==> src/rtl/disp_signature.sv <==
// Frame-signature probe: captures one frame on request and reports CRC-16, pixel/line counts
// and geometry error. Optional coordinate check enabled by DISP_SIGNATURE_COORD_CHECK_EN.
module disp_signature #(
  parameter int          BPC      = 5,
  parameter int          CORDW    = 16,
  parameter int          H_RES    = 672,
  parameter int          V_RES    = 384,
  parameter logic [15:0] CRC_INIT = 16'hFFFF
) (
  input  logic                    clk_pix,
  input  logic                    rst_pix,
  input  logic signed [CORDW-1:0] disp_x,
  input  logic signed [CORDW-1:0] disp_y,
  input  logic                    disp_de,
  input  logic                    disp_frame,
  input  logic [BPC-1:0]          disp_r,
  input  logic [BPC-1:0]          disp_g,
  input  logic [BPC-1:0]          disp_b,
  input  logic                    cap_req,
  output logic                    cap_busy,
  output logic                    sig_valid,
  input  logic                    sig_ack,
  output logic [15:0]             sig_crc,
  output logic [31:0]             sig_pix,
  output logic [CORDW-1:0]        sig_lines,
  output logic                    sig_err,
  output logic                    sig_coord_err
);

  localparam int W = 3 * BPC;

  typedef enum logic [1:0] {IDLE, ARM, CAPT, DONE} state_t;

  state_t           state;
  logic [15:0]      crc, crc_base;
  logic [31:0]      pix, pix_base;
  logic [CORDW-1:0] lines, lines_base, linepix, linepix_base;
  logic             width_err, width_err_base;
  logic             de_prev;
  logic             accum;
  logic [W-1:0]     pixel;

  // Unrolled MSB-first CRC-16/0x1021 over one W-bit word.
  function automatic logic [15:0] crc16_step(input logic [15:0] c, input logic [W-1:0] d);
    logic [15:0] r;
    logic        fb;
    r = c;
    for (int i = W - 1; i >= 0; i--) begin
      fb = r[15] ^ d[i];
      r  = {r[14:0], 1'b0};
      if (fb) r = r ^ 16'h1021;
    end
    return r;
  endfunction

  assign pixel    = {disp_r, disp_g, disp_b};
  assign cap_busy = (state == ARM) || (state == CAPT);

  // Accumulate on the start edge (from fresh values) and on every non-terminating CAPT cycle.
  assign accum = ((state == ARM) && disp_frame) || ((state == CAPT) && !disp_frame);

  always_comb begin
    crc_base       = crc;
    pix_base       = pix;
    lines_base     = lines;
    linepix_base   = linepix;
    width_err_base = width_err;
    if (state == ARM) begin
      crc_base       = CRC_INIT;
      pix_base       = '0;
      lines_base     = '0;
      linepix_base   = '0;
      width_err_base = 1'b0;
    end
  end

`ifdef DISP_SIGNATURE_COORD_CHECK_EN
  logic coord_err, coord_err_base;
  assign coord_err_base = (state == ARM) ? 1'b0 : coord_err;
`else
  logic coord_unused;
  assign coord_unused  = ^{disp_x, disp_y};
  assign sig_coord_err = 1'b0;
`endif

  always_ff @(posedge clk_pix or posedge rst_pix) begin
    if (rst_pix) begin
      state     <= IDLE;
      crc       <= CRC_INIT;
      pix       <= '0;
      lines     <= '0;
      linepix   <= '0;
      width_err <= 1'b0;
      de_prev   <= 1'b0;
      sig_valid <= 1'b0;
      sig_crc   <= '0;
      sig_pix   <= '0;
      sig_lines <= '0;
      sig_err   <= 1'b0;
`ifdef DISP_SIGNATURE_COORD_CHECK_EN
      coord_err     <= 1'b0;
      sig_coord_err <= 1'b0;
`endif
    end else begin
      de_prev <= disp_de;

      // NOTE: later non-blocking assignments to the same register override earlier ones,
      // so defaults are written first and the pixel/line-end updates refine them.
      if (accum) begin
        crc       <= crc_base;
        pix       <= pix_base;
        lines     <= lines_base;
        linepix   <= linepix_base;
        width_err <= width_err_base;
`ifdef DISP_SIGNATURE_COORD_CHECK_EN
        coord_err <= coord_err_base;
`endif
        if (disp_de) begin
          crc     <= crc16_step(crc_base, pixel);
          pix     <= pix_base + 32'd1;
          linepix <= linepix_base + 1'b1;
`ifdef DISP_SIGNATURE_COORD_CHECK_EN
          if ((disp_x != linepix_base) || (disp_y != lines_base)) coord_err <= 1'b1;
`endif
        end else if ((state == CAPT) && de_prev) begin
          lines   <= lines + 1'b1;
          linepix <= '0;
          if (32'(linepix) != 32'(H_RES)) width_err <= 1'b1;
        end
      end

      case (state)
        IDLE: if (cap_req) state <= ARM;
        ARM:  if (disp_frame) state <= CAPT;
        CAPT: if (disp_frame) begin
          state     <= DONE;
          sig_valid <= 1'b1;
          sig_crc   <= crc;
          sig_pix   <= pix;
          sig_lines <= lines;
          sig_err   <= width_err | (32'(lines) != 32'(V_RES));
`ifdef DISP_SIGNATURE_COORD_CHECK_EN
          sig_coord_err <= coord_err;
`endif
        end
        DONE: if (sig_ack) begin
          sig_valid <= 1'b0;
          state     <= cap_req ? ARM : IDLE;
        end
        default: state <= IDLE;
      endcase
    end
  end

endmodule

==> config.mk <==
export PLATFORM = asap7
export DESIGN_NAME = disp_signature
export DESIGN_NICKNAME = d
export VERILOG_FILES = /design/src/rtl/disp_signature.sv
export SDC_FILE = /design/constraint.sdc
export NUM_CORES = 1
export LEC_CHECK = 0
export ABC_AREA = 1
export BUFFER_PORTS_ARGS = -buffer_cell BUFx2_ASAP7_75t_R
export CORE_MARGIN = 1
export CORE_UTILIZATION = 64
export CORNER = TC
export DETAILED_ROUTE_END_ITERATION = 8
export GPL_ROUTABILITY_DRIVEN = 1
export PLACE_DENSITY = 0.95
export SYNTH_ARGS = -nofsm -noshare
export SYNTH_HDL_FRONTEND = slang
export SYNTH_SLANG_ARGS = --single-unit
export TNS_END_PERCENT = 5
==> constraint.sdc <==
# times in ps, capacitances in fF
create_clock -name clk_pix -period 1390 [get_ports clk_pix]
set_input_delay 69.5 -clock clk_pix [delete_from_list [all_inputs] [get_ports clk_pix]]
set_output_delay 69.5 -clock clk_pix [all_outputs]
set_load 1 [all_outputs]
==> impl_metrics.ini, run 1 <==
[synth]
synth.ff_latch_count = 150
yosysUniqueCellTypes = 42
synth_flop_cell = DFFASRHQNx1_ASAP7_75t_R
yosysWarningCount = 1
synthesis.instances = 1020
netlist_top_cells_area = DFFASRHQNx1_ASAP7_75t_R 42%, NOR2x1_ASAP7_75t_R 8.2%, XOR2x2_ASAP7_75t_R 6.2%
synth_top_cell_area_share_pct = 42.09
syn_area_per_cell_um2 = 0.1324
seq_area_frac_synth_pct = 42.09
netlist.top_cell.by_area = DFFASRHQNx1_ASAP7_75t_R
postSynth.asyncResetShare_pct = 100.0
synth.cell_area_um2 = 135.1

[floorplanning]
core_region_area_um2 = 207.1
die-area_um2 = 273.2
chipHeight_um = 16.53
initial_core_util_pct = 65.24
core.rowCount = 53
boundary_pin_count = 121
fp.dieW_um = 16.53

[final_layout]
area_growth_syn_to_layout_pct = 13.10
final.fill_count = 1037
drive_above_1_share_pct = 20.35
antenna_cells_inserted = 0
layout.nets = 1292

[global_route]
m4_usage_pct = 3.005
grt_start_max_net_pins = 80
grt-busiest-layer = M2
grt.m2_usage_pct = 28.07
grt_overflow = 0
grt.total_usage_pct = 11.91
number_of_global_route_vias_before_repair = 8762
m3_capacity_usage_during_global_routing_pct = 24.63
grt_first_pass_wirelength_mm = 4.199

[setup_path]
worst-endpoint-arrival_ps = 781
worstSetupEndpointType = register
setup.worst_path.start_class = register
worst_setup_path_endpoint = pix[28]$_DFFE_PP0P_
critPathLaunch = state[0]$_DFFE_PP0P_
timing.reg2reg.worst_path_depth = 11
worstReg2RegStart = state[0]$_DFFE_PP0P_
timing.rr.end = pix[28]$_DFFE_PP0P_
reg2reg_setup_slack_ps = 674
path_max_fanout = 46
crit_required_ps = 1455
timing.setup.critical_path_class = register to register

[routing]
aggregate_routed_wire_length_mm = 2.587
detail_route.wl_per_cell_um = 1.911
drt_pass1_iterations = 6
drcViolationCount = 0
final_antenna_net_count = 0
detail_route.iter0.violations = 279
vias = 9446
vias_per_cell = 6.976

[worst_hold_path]
hold_path_class = input port to asynchronous set/reset pin

[clock_tree]
clk_pin_slew_ps = 15
number_of_buffers_inserted_to_repair_setup_after_cts = 0
max-clock-path-buffers = 2
cts_max_level = 4
insertion_delay_ps = 88
cts-root-buf = BUFx4_ASAP7_75t_R
cts_repair_resize_count = 0
cts-buffers-inserted = 17
total_of_hold_buffers_inserted_after_clock_tree_synthesis = 0
cts_tree = built
clock_sink_count = 150

[sta]
clock.fmax_mhz = 1398
count_of_final_setup_violators = 0
final.setup_skew_ps = 8.223
setup_tns_ps = 0
grt_setup_unrepaired = false
final_period_minus_worst_setup_slack_ps = 715.6
tightest_slew_ps = 281.4
slew-limit-headroom_pct = 12.06
drv_slew = 0
finalWorstSetupSlack_ps = 674.4
final_min_period_over_clock_period_pct = 51.48
hold_viol_final = 0

[place]
place_congestion = 0.5831
placement.setup.worst_slack_ps = 699.2
place.detailed.hpwl_mm = 1.831
i_o_buffers = 87

[pwr]
peakVddDrop_v = 0.002207
power.leakage_uw = 0.1077
p_per_area_mw_per_mm2 = 4122

[outcome]
status = complete, no violations

[job]
drv.max_cap_violation_count = 0
## state kept, by name, summed over array words and instances (netlist names)
| name | cells |
|---|---|
| sig_lines | 16 |
| sig_pix | 32 |
| de_prev | 1 |
| crc | 16 |
| sig_valid | 1 |
| width_err | 1 |
| pix | 32 |
| sig_crc | 16 |
| sig_err | 1 |
| lines | 16 |
| state | 2 |
| linepix | 16 |
## worst min path at each step
| stage | start | endpoint | slack, ps | cells past startpoint |
|---|---|---|---|---|
| final | rst_pix | linepix[9]$_DFFE_PP0P_ | 12 | 2 |
| after global routing | rst_pix | linepix[9]$_DFFE_PP0P_ | 19 | 2 |
| after CTS | cap_req | state[0]$_DFFE_PP0P_ | 26 | 3 |
| after detailed placement | sig_err$_DFFE_PP0P_ | sig_err$_DFFE_PP0P_ | 59 | 1 |
| after global placement | crc[0]$_DFFE_PP1P_ | crc[0]$_DFFE_PP1P_ | 57 | 1 |
| after floorplan | crc[0]$_DFFE_PP1P_ | crc[0]$_DFFE_PP1P_ | 56 | 1 |
## critical path: stages (launching register included)
cell                     delay (ps)
DFFASRHQNx1_ASAP7_75t_R         115
NOR2x1_ASAP7_75t_R              131
NAND2x1_ASAP7_75t_R              36
BUFx3_ASAP7_75t_R                59
NAND2x1_ASAP7_75t_R              61
BUFx3_ASAP7_75t_R                84
AND2x2_ASAP7_75t_R               66
NAND2x1_ASAP7_75t_R              21
NOR2x1_ASAP7_75t_R               20
NAND3x1_ASAP7_75t_R              22
NOR2x1_ASAP7_75t_R               16
XOR2x2_ASAP7_75t_R               33
## layer usage
layer / part of all wire, % / wire length [um] / up-vias
M7: 0 / 0 / -
M6: 0.077 / 2 / 0
M5: 2.5 / 64 / 4
M4: 13 / 335 / 83
M3: 52 / 1339 / 750
M2: 33 / 844 / 5092
M1: - / - / 3517
## layout make-up
type                    instances  area (um2)  area share (%)
clock inverters                 6      0.5103          0.3340
clock buffers                  22       4.257           2.786
well taps                     106       3.091           2.023
tie cells                     151       6.605           4.323
flip-flops and latches        150       56.86           37.21
multi-input cells             640       66.34           43.42
inverters                     186       8.267           5.410
repair buffers                 93       6.867           4.494
## cells by family (layout without fill, tap and decap cells)
logic type	Yosys count	count (layout)	synth area share, %
xor+xnor	66	66	7.867
other cells	2	151	0.06475
flops	150	150	42.09
simple gates	377	377	26.01
compound gates	197	197	15.23
buf+inv	228	307	8.742
## Yosys cell counts (all sizes together), types with 2 or more instances
master / instances
NOR2: 129
AOI21: 26
OA21: 13
OAI21: 38
INV: 186
OAI22: 4
XOR2: 55
AND3: 53
OR4: 2
AND4: 18
XNOR2: 11
AO22: 5
AND5: 14
OR3: 12
AO32: 8
AND2: 38
NOR3: 8
AOI22: 3
OA22: 2
BUF: 42
NAND3: 5
NAND2: 97
DFFASRHQN: 150
OA211: 3
AO21: 93
## cells in the final DEF (no fill, tap or decap), types with 4 or more instances in the layout
cell | synthesis | layout
BUFx3_ASAP7_75t_R | 2 | 6
OR3x1_ASAP7_75t_R | 12 | 12
AO22x1_ASAP7_75t_R | 4 | 4
AO32x1_ASAP7_75t_R | 8 | 8
TIEHIx1_ASAP7_75t_R | 1 | 150
DFFASRHQNx1_ASAP7_75t_R | 150 | 150
XNOR2x2_ASAP7_75t_R | 11 | 11
NOR3x1_ASAP7_75t_R | 8 | 8
XOR2x2_ASAP7_75t_R | 52 | 52
NOR2x1_ASAP7_75t_R | 126 | 126
AND4x1_ASAP7_75t_R | 17 | 17
AO21x1_ASAP7_75t_R | 93 | 93
NAND2x1_ASAP7_75t_R | 94 | 94
BUFx10_ASAP7_75t_R | 0 | 20
OA21x2_ASAP7_75t_R | 13 | 13
BUFx2_ASAP7_75t_R | 36 | 88
OAI22x1_ASAP7_75t_R | 4 | 4
AND2x2_ASAP7_75t_R | 38 | 38
AND5x1_ASAP7_75t_R | 14 | 14
AOI21x1_ASAP7_75t_R | 26 | 26
NAND3x1_ASAP7_75t_R | 5 | 5
OAI21x1_ASAP7_75t_R | 38 | 38
AND3x1_ASAP7_75t_R | 52 | 52
INVx1_ASAP7_75t_R | 182 | 181
## power breakdown
part	internal, uW	switching, uW	total, uW
sequential	128	25.3	154
combinational	149	213	362
clock	64.9	49.2	114
total	342	288	630
## through the flow
step | util, % | cell area [um2] | hold WS [ps] | instances | total power, uW
2_1_floorplan | - | 141.6 | 55.81 | 1169 | 479.7
3_5_place_dp | 71.48 | 148.0 | 59.30 | 1326 | 514.6
6_report | 73.78 | 152.8 | 11.53 | 1354 | 629.8
5_1_grt | 73.78 | 152.8 | 19.16 | 1354 | 650.1
4_1_cts | 73.78 | 152.8 | 25.70 | 1354 | 628.0
3_3_place_gp | 71.48 | 148.0 | 57.40 | 1326 | 506.9
Note: power is estimated with default switching activity, not from simulation.
==> inputs of run 2 (changes only) <==
--- a/config.mk
+++ b/config.mk
@@ -5,14 +5,14 @@
 export SDC_FILE = /design/constraint.sdc
 export NUM_CORES = 1
 export LEC_CHECK = 0
-export ABC_AREA = 1
+export ABC_AREA = 0
 export BUFFER_PORTS_ARGS = -buffer_cell BUFx2_ASAP7_75t_R
 export CORE_MARGIN = 1
-export CORE_UTILIZATION = 64
+export CORE_UTILIZATION = 53
 export CORNER = TC
 export DETAILED_ROUTE_END_ITERATION = 8
 export GPL_ROUTABILITY_DRIVEN = 1
-export PLACE_DENSITY = 0.95
+export PLACE_DENSITY = 0.87
 export SYNTH_ARGS = -nofsm -noshare
 export SYNTH_HDL_FRONTEND = slang
 export SYNTH_SLANG_ARGS = --single-unit
==> constraint.sdc (replaced) <==
# times in ps, capacitances in fF
create_clock -name clk_pix -period 642 [get_ports clk_pix]
set_input_delay 32.1 -clock clk_pix [delete_from_list [all_inputs] [get_ports clk_pix]]
set_output_delay 32.1 -clock clk_pix [all_outputs]
set_load 1 [all_outputs]
==> impl_metrics.ini, run 2 <==
[synth]
synth_common_cells = 150 x DFFASRHQNx1_ASAP7_75t_R, 113 x INVx1_ASAP7_75t_R, 84 x NAND2x1_ASAP7_75t_R
synth_top_cell_area_share_pct = 47.16
yosysWarningCount = 1
yosysUniqueCellTypes = 34
netlist_top_cells_area = DFFASRHQNx1_ASAP7_75t_R 47%, XNOR2x2_ASAP7_75t_R 9.8%, OA21x2_ASAP7_75t_R 6.7%
synthesis.instances = 822
synth_flop_cell = DFFASRHQNx1_ASAP7_75t_R
synth.ff_latch_count = 150
synth.cell_area_um2 = 120.6
post-synth-top-count-cell = DFFASRHQNx1_ASAP7_75t_R
syn_area_per_cell_um2 = 0.1467
netlist.top_cell.by_area = DFFASRHQNx1_ASAP7_75t_R
seq_area_frac_synth_pct = 47.16
postSynth.asyncResetShare_pct = 100.0

[routing]
drt_pass1_iterations = 4
m3RoutedLength_mm = 1.157
detail_route.wl_per_cell_um = 1.920
drcViolationCount = 0
final_antenna_net_count = 0
sum_of_routed_wire_segments_on_m2_um = 775
aggregate_routed_wire_length_mm = 2.248
detail_route.iter0.violations = 284
vias_per_cell = 7.010
route.m4.wl_um = 245
vias = 8209

[final_layout]
layout.nets = 1101
final.fill_count = 1120
area_growth_syn_to_layout_pct = 16.34
layout_common_cells = 150 x DFFASRHQNx1_ASAP7_75t_R, 150 x TIEHIx1_ASAP7_75t_R, 112 x INVx1_ASAP7_75t_R
layoutNonFillerInstCount = 1171
antenna_cells_inserted = 0
layout.area.seq_um2 = 56.86
multi_input_comb_area_um2 = 55.21
top_flop_regs = pix: 32 flops, sig_pix: 32 flops
drive_above_1_share_pct = 30.54

[setup_path]
worst-endpoint-arrival_ps = 580
crit_required_ps = 718
worst_path_most_repeated_cell = OR4x1_ASAP7_75t_R
slowest_stage_delay_on_critical_path_ps = 98
path_max_fanout = 19
timing.setup.critical_path_class = register to register
worstSetupEndpointType = register
cp_cell_sequence = INVx1, BUFx3, OR5x1, OR4x1, OR3x1, OR4x1, AND3x1, AO21x2
crit_path_top_delay_cell = DFFASRHQNx1_ASAP7_75t_R
setup.worst_path.start_class = register

[sta]
drv_slew = 0
setup_tns_ps = 0
hold_viol_final = 0
final_min_period_over_clock_period_pct = 78.57
final_period_minus_worst_setup_slack_ps = 504.4
final.setup_skew_ps = 7.601
slew-limit-headroom_pct = 25.90
finalWorstSetupSlack_ps = 137.6
final_worst_hold_slack_ps = 3.011
count_of_final_setup_violators = 0
grt_setup_unrepaired = false
clock.fmax_mhz = 1983
tightest_slew_ps = 237.1

[place]
post-place-cells = 1130
place.detailed.hpwl_mm = 1.570
placement.setup.worst_slack_ps = 150.9
i_o_buffers = 87
place_congestion = 0.5760

[global_route]
grt_first_pass_wirelength_mm = 3.613
grt_start_max_net_pins = 151
grt_overflow = 0
number_of_global_route_vias_before_repair = 7511
grt.total_usage_pct = 9.604

[floorplanning]
chipHeight_um = 17.08
core_region_area_um2 = 222.9
initial_core_util_pct = 54.09
fp.dieW_um = 17.08
die-area_um2 = 291.8
boundary_pin_count = 121
core.rowCount = 55

[clock_tree]
cts_max_level = 4
insertion_delay_ps = 86
total_of_hold_buffers_inserted_after_clock_tree_synthesis = 7
clk_pin_slew_ps = 15
cts_repair_resize_count = 0
cts_tree = built
cts-buffers-inserted = 17
number_of_buffers_inserted_to_repair_setup_after_cts = 0
max-clock-path-buffers = 2
clock_sink_count = 150
cts-root-buf = BUFx4_ASAP7_75t_R

[pwr]
finalPower_uw = 1367
p_int_uw = 870.7
peakVddDrop_v = 0.003933
share_of_power_burned_in_registers_pct = 31.3
pwr-share-comb_pct = 50.4
switching_power_uw = 495.7
switching_share_pct = 36.27
power.leakage_uw = 0.09785
power.clock.fraction_pct = 18.3
p_per_area_mw_per_mm2 = 9742

[job]
drv.max_cap_violation_count = 0

[worst_hold_path]
hold_path_class = input port to register

[outcome]
status = complete, no violations
run 2: through the flow:
stage,utilization [%],area (um2)
4_1_cts,62.69,139.8
2_1_floorplan,-,127.1
3_5_place_dp,60.11,134.0
6_report,62.92,140.3
3_3_place_gp,60.11,134.0
5_1_grt,62.92,140.3
run 2: critical path, delay by kind of cell, from the launching register on:
| family | cells | cell delay, ps |
|---|---|---|
| and+or+nand+nor | 5 | 227 |
| buffers and inverters | 2 | 140 |
| DFF | 1 | 98 |
| AOI/OAI and AO/OA | 1 | 24 |
run 2: kinds of logic (layout without fill, tap and decap cells):
family                 after synthesis  after routing  share of synthesized area (%)
other                                2            151                        0.07255
AND/OR/NAND/NOR                    255            255                          19.83
XOR/XNOR                            81             81                          10.79
flip-flops                         150            150                          47.16
buffers and inverters              158            248                          6.977
AO/OA/AOI/OAI                      176            176                          15.18
run 2: power by group through the flow:
| stage | combinational, uW | clock [uW] | sequential [uW] |
|---|---|---|---|
| floorplan | 583 | 0 | 414 |
| global placement | 673 | 0 | 431 |
| detailed placement | 680 | 0 | 433 |
| CTS | 688 | 253 | 427 |
| global route | 717 | 261 | 432 |
| finish | 688 | 251 | 428 |
run 2: area by class of cell:
class / instances / share of cell area (%)
Clock buffer: 23 / 3.025
Clock inverter: 9 / 0.7172
Inverter: 113 / 3.555
Multi-Input combinational cell: 512 / 39.36
Sequential cell: 150 / 40.54
Tap cell: 110 / 2.287
Tie cell: 151 / 4.708
Timing Repair Buffer: 103 / 5.810
run 2: layer usage:
metal	global-route usage, %	vias to the layer above	part of all wire [%]
M4	2.879	76	11
M6	0	0	0
M2	21.89	4550	34
M5	2.417	2	3.0
M7	0	-	0
M3	19.88	563	51
M1	-	3018	-
run 2: final timing paths:
kind | startpoint | end | slack (ps) | depth (start not counted)
max in group asynchronous | rst_pix | crc[15]$_DFFE_PP1P_ | 415 | 6
min in group asynchronous | rst_pix | sig_pix[8]$_DFFE_PP0P_ | 4 | 5
hold / removal | disp_frame | pix[2]$_DFFE_PP0P_ | 3 | 4
setup reg to reg | state[0]$_DFFE_PP0P_ | lines[10]$_DFFE_PP0P_ | 138 | 8
setup / recovery | state[0]$_DFFE_PP0P_ | lines[10]$_DFFE_PP0P_ | 138 | 8
hold reg to reg | width_err$_DFFE_PP0P_ | width_err$_DFFE_PP0P_ | 59 | 1
==> inputs of run 3 (changes only) <==
--- a/config.mk
+++ b/config.mk
@@ -5,14 +5,14 @@
 export SDC_FILE = /design/constraint.sdc
 export NUM_CORES = 1
 export LEC_CHECK = 0
-export ABC_AREA = 0
+export ABC_AREA = 1
 export BUFFER_PORTS_ARGS = -buffer_cell BUFx2_ASAP7_75t_R
 export CORE_MARGIN = 1
-export CORE_UTILIZATION = 53
+export CORE_UTILIZATION = 54
 export CORNER = TC
 export DETAILED_ROUTE_END_ITERATION = 8
 export GPL_ROUTABILITY_DRIVEN = 1
-export PLACE_DENSITY = 0.87
+export PLACE_DENSITY = 0.88
 export SYNTH_ARGS = -nofsm -noshare
 export SYNTH_HDL_FRONTEND = slang
 export SYNTH_SLANG_ARGS = --single-unit
==> constraint.sdc (replaced) <==
# times in ps, capacitances in fF
create_clock -name clk_pix -period 450 [get_ports clk_pix]
set_input_delay 22.5 -clock clk_pix [delete_from_list [all_inputs] [get_ports clk_pix]]
set_output_delay 22.5 -clock clk_pix [all_outputs]
set_load 1 [all_outputs]
==> impl_metrics.ini, run 3 (synthesized netlist as in run 1, its figures left out) <==
[clock_tree]
cts-buffers-inserted = 17
insertion_delay_ps = 87
cts_tree = built
cts_max_level = 4
clock_sink_count = 150
cts-root-buf = BUFx4_ASAP7_75t_R
clk_pin_slew_ps = 16
cts_repair_resize_count = 0
number_of_buffers_inserted_to_repair_setup_after_cts = 0
total_of_hold_buffers_inserted_after_clock_tree_synthesis = 9
max-clock-path-buffers = 2

[routing]
detail_route.iter0.violations = 252
drt_pass1_iterations = 4
route.m4.wl_um = 280
maxUsedRoutingLayer = M5
vias_per_cell = 6.734
detail_route.wl_per_cell_um = 1.843
m3RoutedLength_mm = 1.321
final_antenna_net_count = 0
sum_of_routed_wire_segments_on_m2_um = 904
drcViolationCount = 0
aggregate_routed_wire_length_mm = 2.556
vias = 9340

[floorplanning]
die-area_um2 = 317.4
chipHeight_um = 17.82
fp.dieW_um = 17.82
boundary_pin_count = 121
core.rowCount = 58
initial_core_util_pct = 54.71
core_region_area_um2 = 246.9

[setup_path]
path_buf_inv = 1
worstReg2RegStart = state[1]$_DFFE_PP0P_
path_max_fanout = 12
crit_path_top_delay_cell = DFFASRHQNx1_ASAP7_75t_R
worstSetupEndpointType = register
timing.setup.critical_path_class = register to register
slowest_stage_delay_on_critical_path_ps = 88
worst-endpoint-arrival_ps = 488
cp_cell_sequence = NOR2x1, AND3x1, INVx1, OR3x1, OR3x1, NOR2x1, AND3x1, NOR2x1
worst_path_most_repeated_cell = NOR2x1_ASAP7_75t_R
worst_path_dominant_cell_family = simple AND/OR/NAND/NOR gates
critPathLaunch = state[1]$_DFFE_PP0P_
setup.worst_path.start_class = register
crit_required_ps = 527

[final_layout]
layout.nets = 1311
area_growth_syn_to_layout_pct = 15.10
layout_common_cells = 181 x INVx1_ASAP7_75t_R, 150 x DFFASRHQNx1_ASAP7_75t_R, 150 x TIEHIx1_ASAP7_75t_R
layoutNonFillerInstCount = 1387
most_frequent_standard_cell_in_the_layout_excluding_fill_and_tap_cells = INVx1_ASAP7_75t_R
antenna_cells_inserted = 0
top_flop_regs = pix: 32 flops, sig_pix: 32 flops
drive_above_1_share_pct = 21.79

[job]
drv.max_cap_violation_count = 0

[sta]
grt_setup_unrepaired = false
hold_viol_final = 0
final_period_minus_worst_setup_slack_ps = 411.1
setup_tns_ps = 0
final_min_period_over_clock_period_pct = 91.37
tightest_slew_ps = 244.9
clock.fmax_mhz = 2432
count_of_final_setup_violators = 0
drv_slew = 0
final.setup_skew_ps = 7.510
slew-limit-headroom_pct = 23.47

[place]
post-place-cells = 1345
place.detailed.hpwl_mm = 1.879
i_o_buffers = 87
place_congestion = 0.5715

[global_route]
grt_overflow = 0
number_of_global_route_vias_before_repair = 8480
grt_first_pass_wirelength_mm = 4.141
grt_start_max_net_pins = 80
grt.total_usage_pct = 9.860

[pwr]
p_per_area_mw_per_mm2 = 12750
peakVddDrop_v = 0.006265
power.leakage_uw = 0.1106

[worst_hold_path]
hold_path_class = input port to register
worstHoldStart = disp_frame

[outcome]
status = complete, no violations
## run 3: cell types whose count changed in the layout (fill, tap and decap cells not counted), moves of 18 or more
cell	change
NOR2x1_ASAP7_75t_R	+95
INVx1_ASAP7_75t_R	+69
OA21x2_ASAP7_75t_R	-66
XNOR2x2_ASAP7_75t_R	-63
XOR2x2_ASAP7_75t_R	+46
AO21x1_ASAP7_75t_R	+40
AND2x2_ASAP7_75t_R	+27
OAI21x1_ASAP7_75t_R	+27
AOI21x1_ASAP7_75t_R	+20
AND3x1_ASAP7_75t_R	+18
## run 3: path summary, 6_finish.rpt
path	end	slack (ps)	cells past startpoint
setup / recovery	lines[15]$_DFFE_PP0P_	39	8
hold / removal	width_err$_DFFE_PP0P_	4	4
setup reg to reg	lines[15]$_DFFE_PP0P_	39	8
hold reg to reg	crc[0]$_DFFE_PP1P_	59	1
max in group asynchronous	pix[12]$_DFFE_PP0P_	296	6
min in group asynchronous	sig_lines[5]$_DFFE_PP0P_	11	5
## run 3: through the flow
step / hold WS, ps / total power, uW / setup slack [ps] / utilization, % / instance area [um2]
floorplan: 12.12 / 1481 / 100.3 / - / 141.6
global placement: 57.94 / 1584 / 56.24 / 60.46 / 149.3
global route: 2.159 / 2053 / 27.31 / 62.97 / 155.5
finish: 3.681 / 1983 / 38.85 / 62.97 / 155.5
CTS: 3.926 / 1983 / 45.07 / 62.94 / 155.4
detailed placement: 57.67 / 1604 / 48.97 / 60.46 / 149.3
## run 3: power by group
group,internal (uW),switching [uW]
registers,396,70.5
logic,472,667
clock network,208,170
total,1080,907
## run 3: cell type report
type	count	area, um2
Tap cell	116	3.383
Clock buffer	22	4.257
Timing Repair Buffer	112	8.558
Fill cell	1267	91.43
Clock inverter	10	1.225
Tie cell	151	6.605
Sequential cell	150	56.86
Multi-Input combinational cell	640	66.34
Inverter	186	8.267
## run 3: layer usage
layer  up-vias  global-route usage (%)
M6           0                       0
M4          65                   2.334
M5           0                   1.908
M3         623                   20.43
M7           -                       0
M1        3558                       -
M2        5094                   23.52
## run 3: tightest hold or removal path, delay by kind of cell
| family | cells | cell delay, ps |
|---|---|---|
| buf+inv | 3 | 52 |
| compound gates | 1 | 27 |
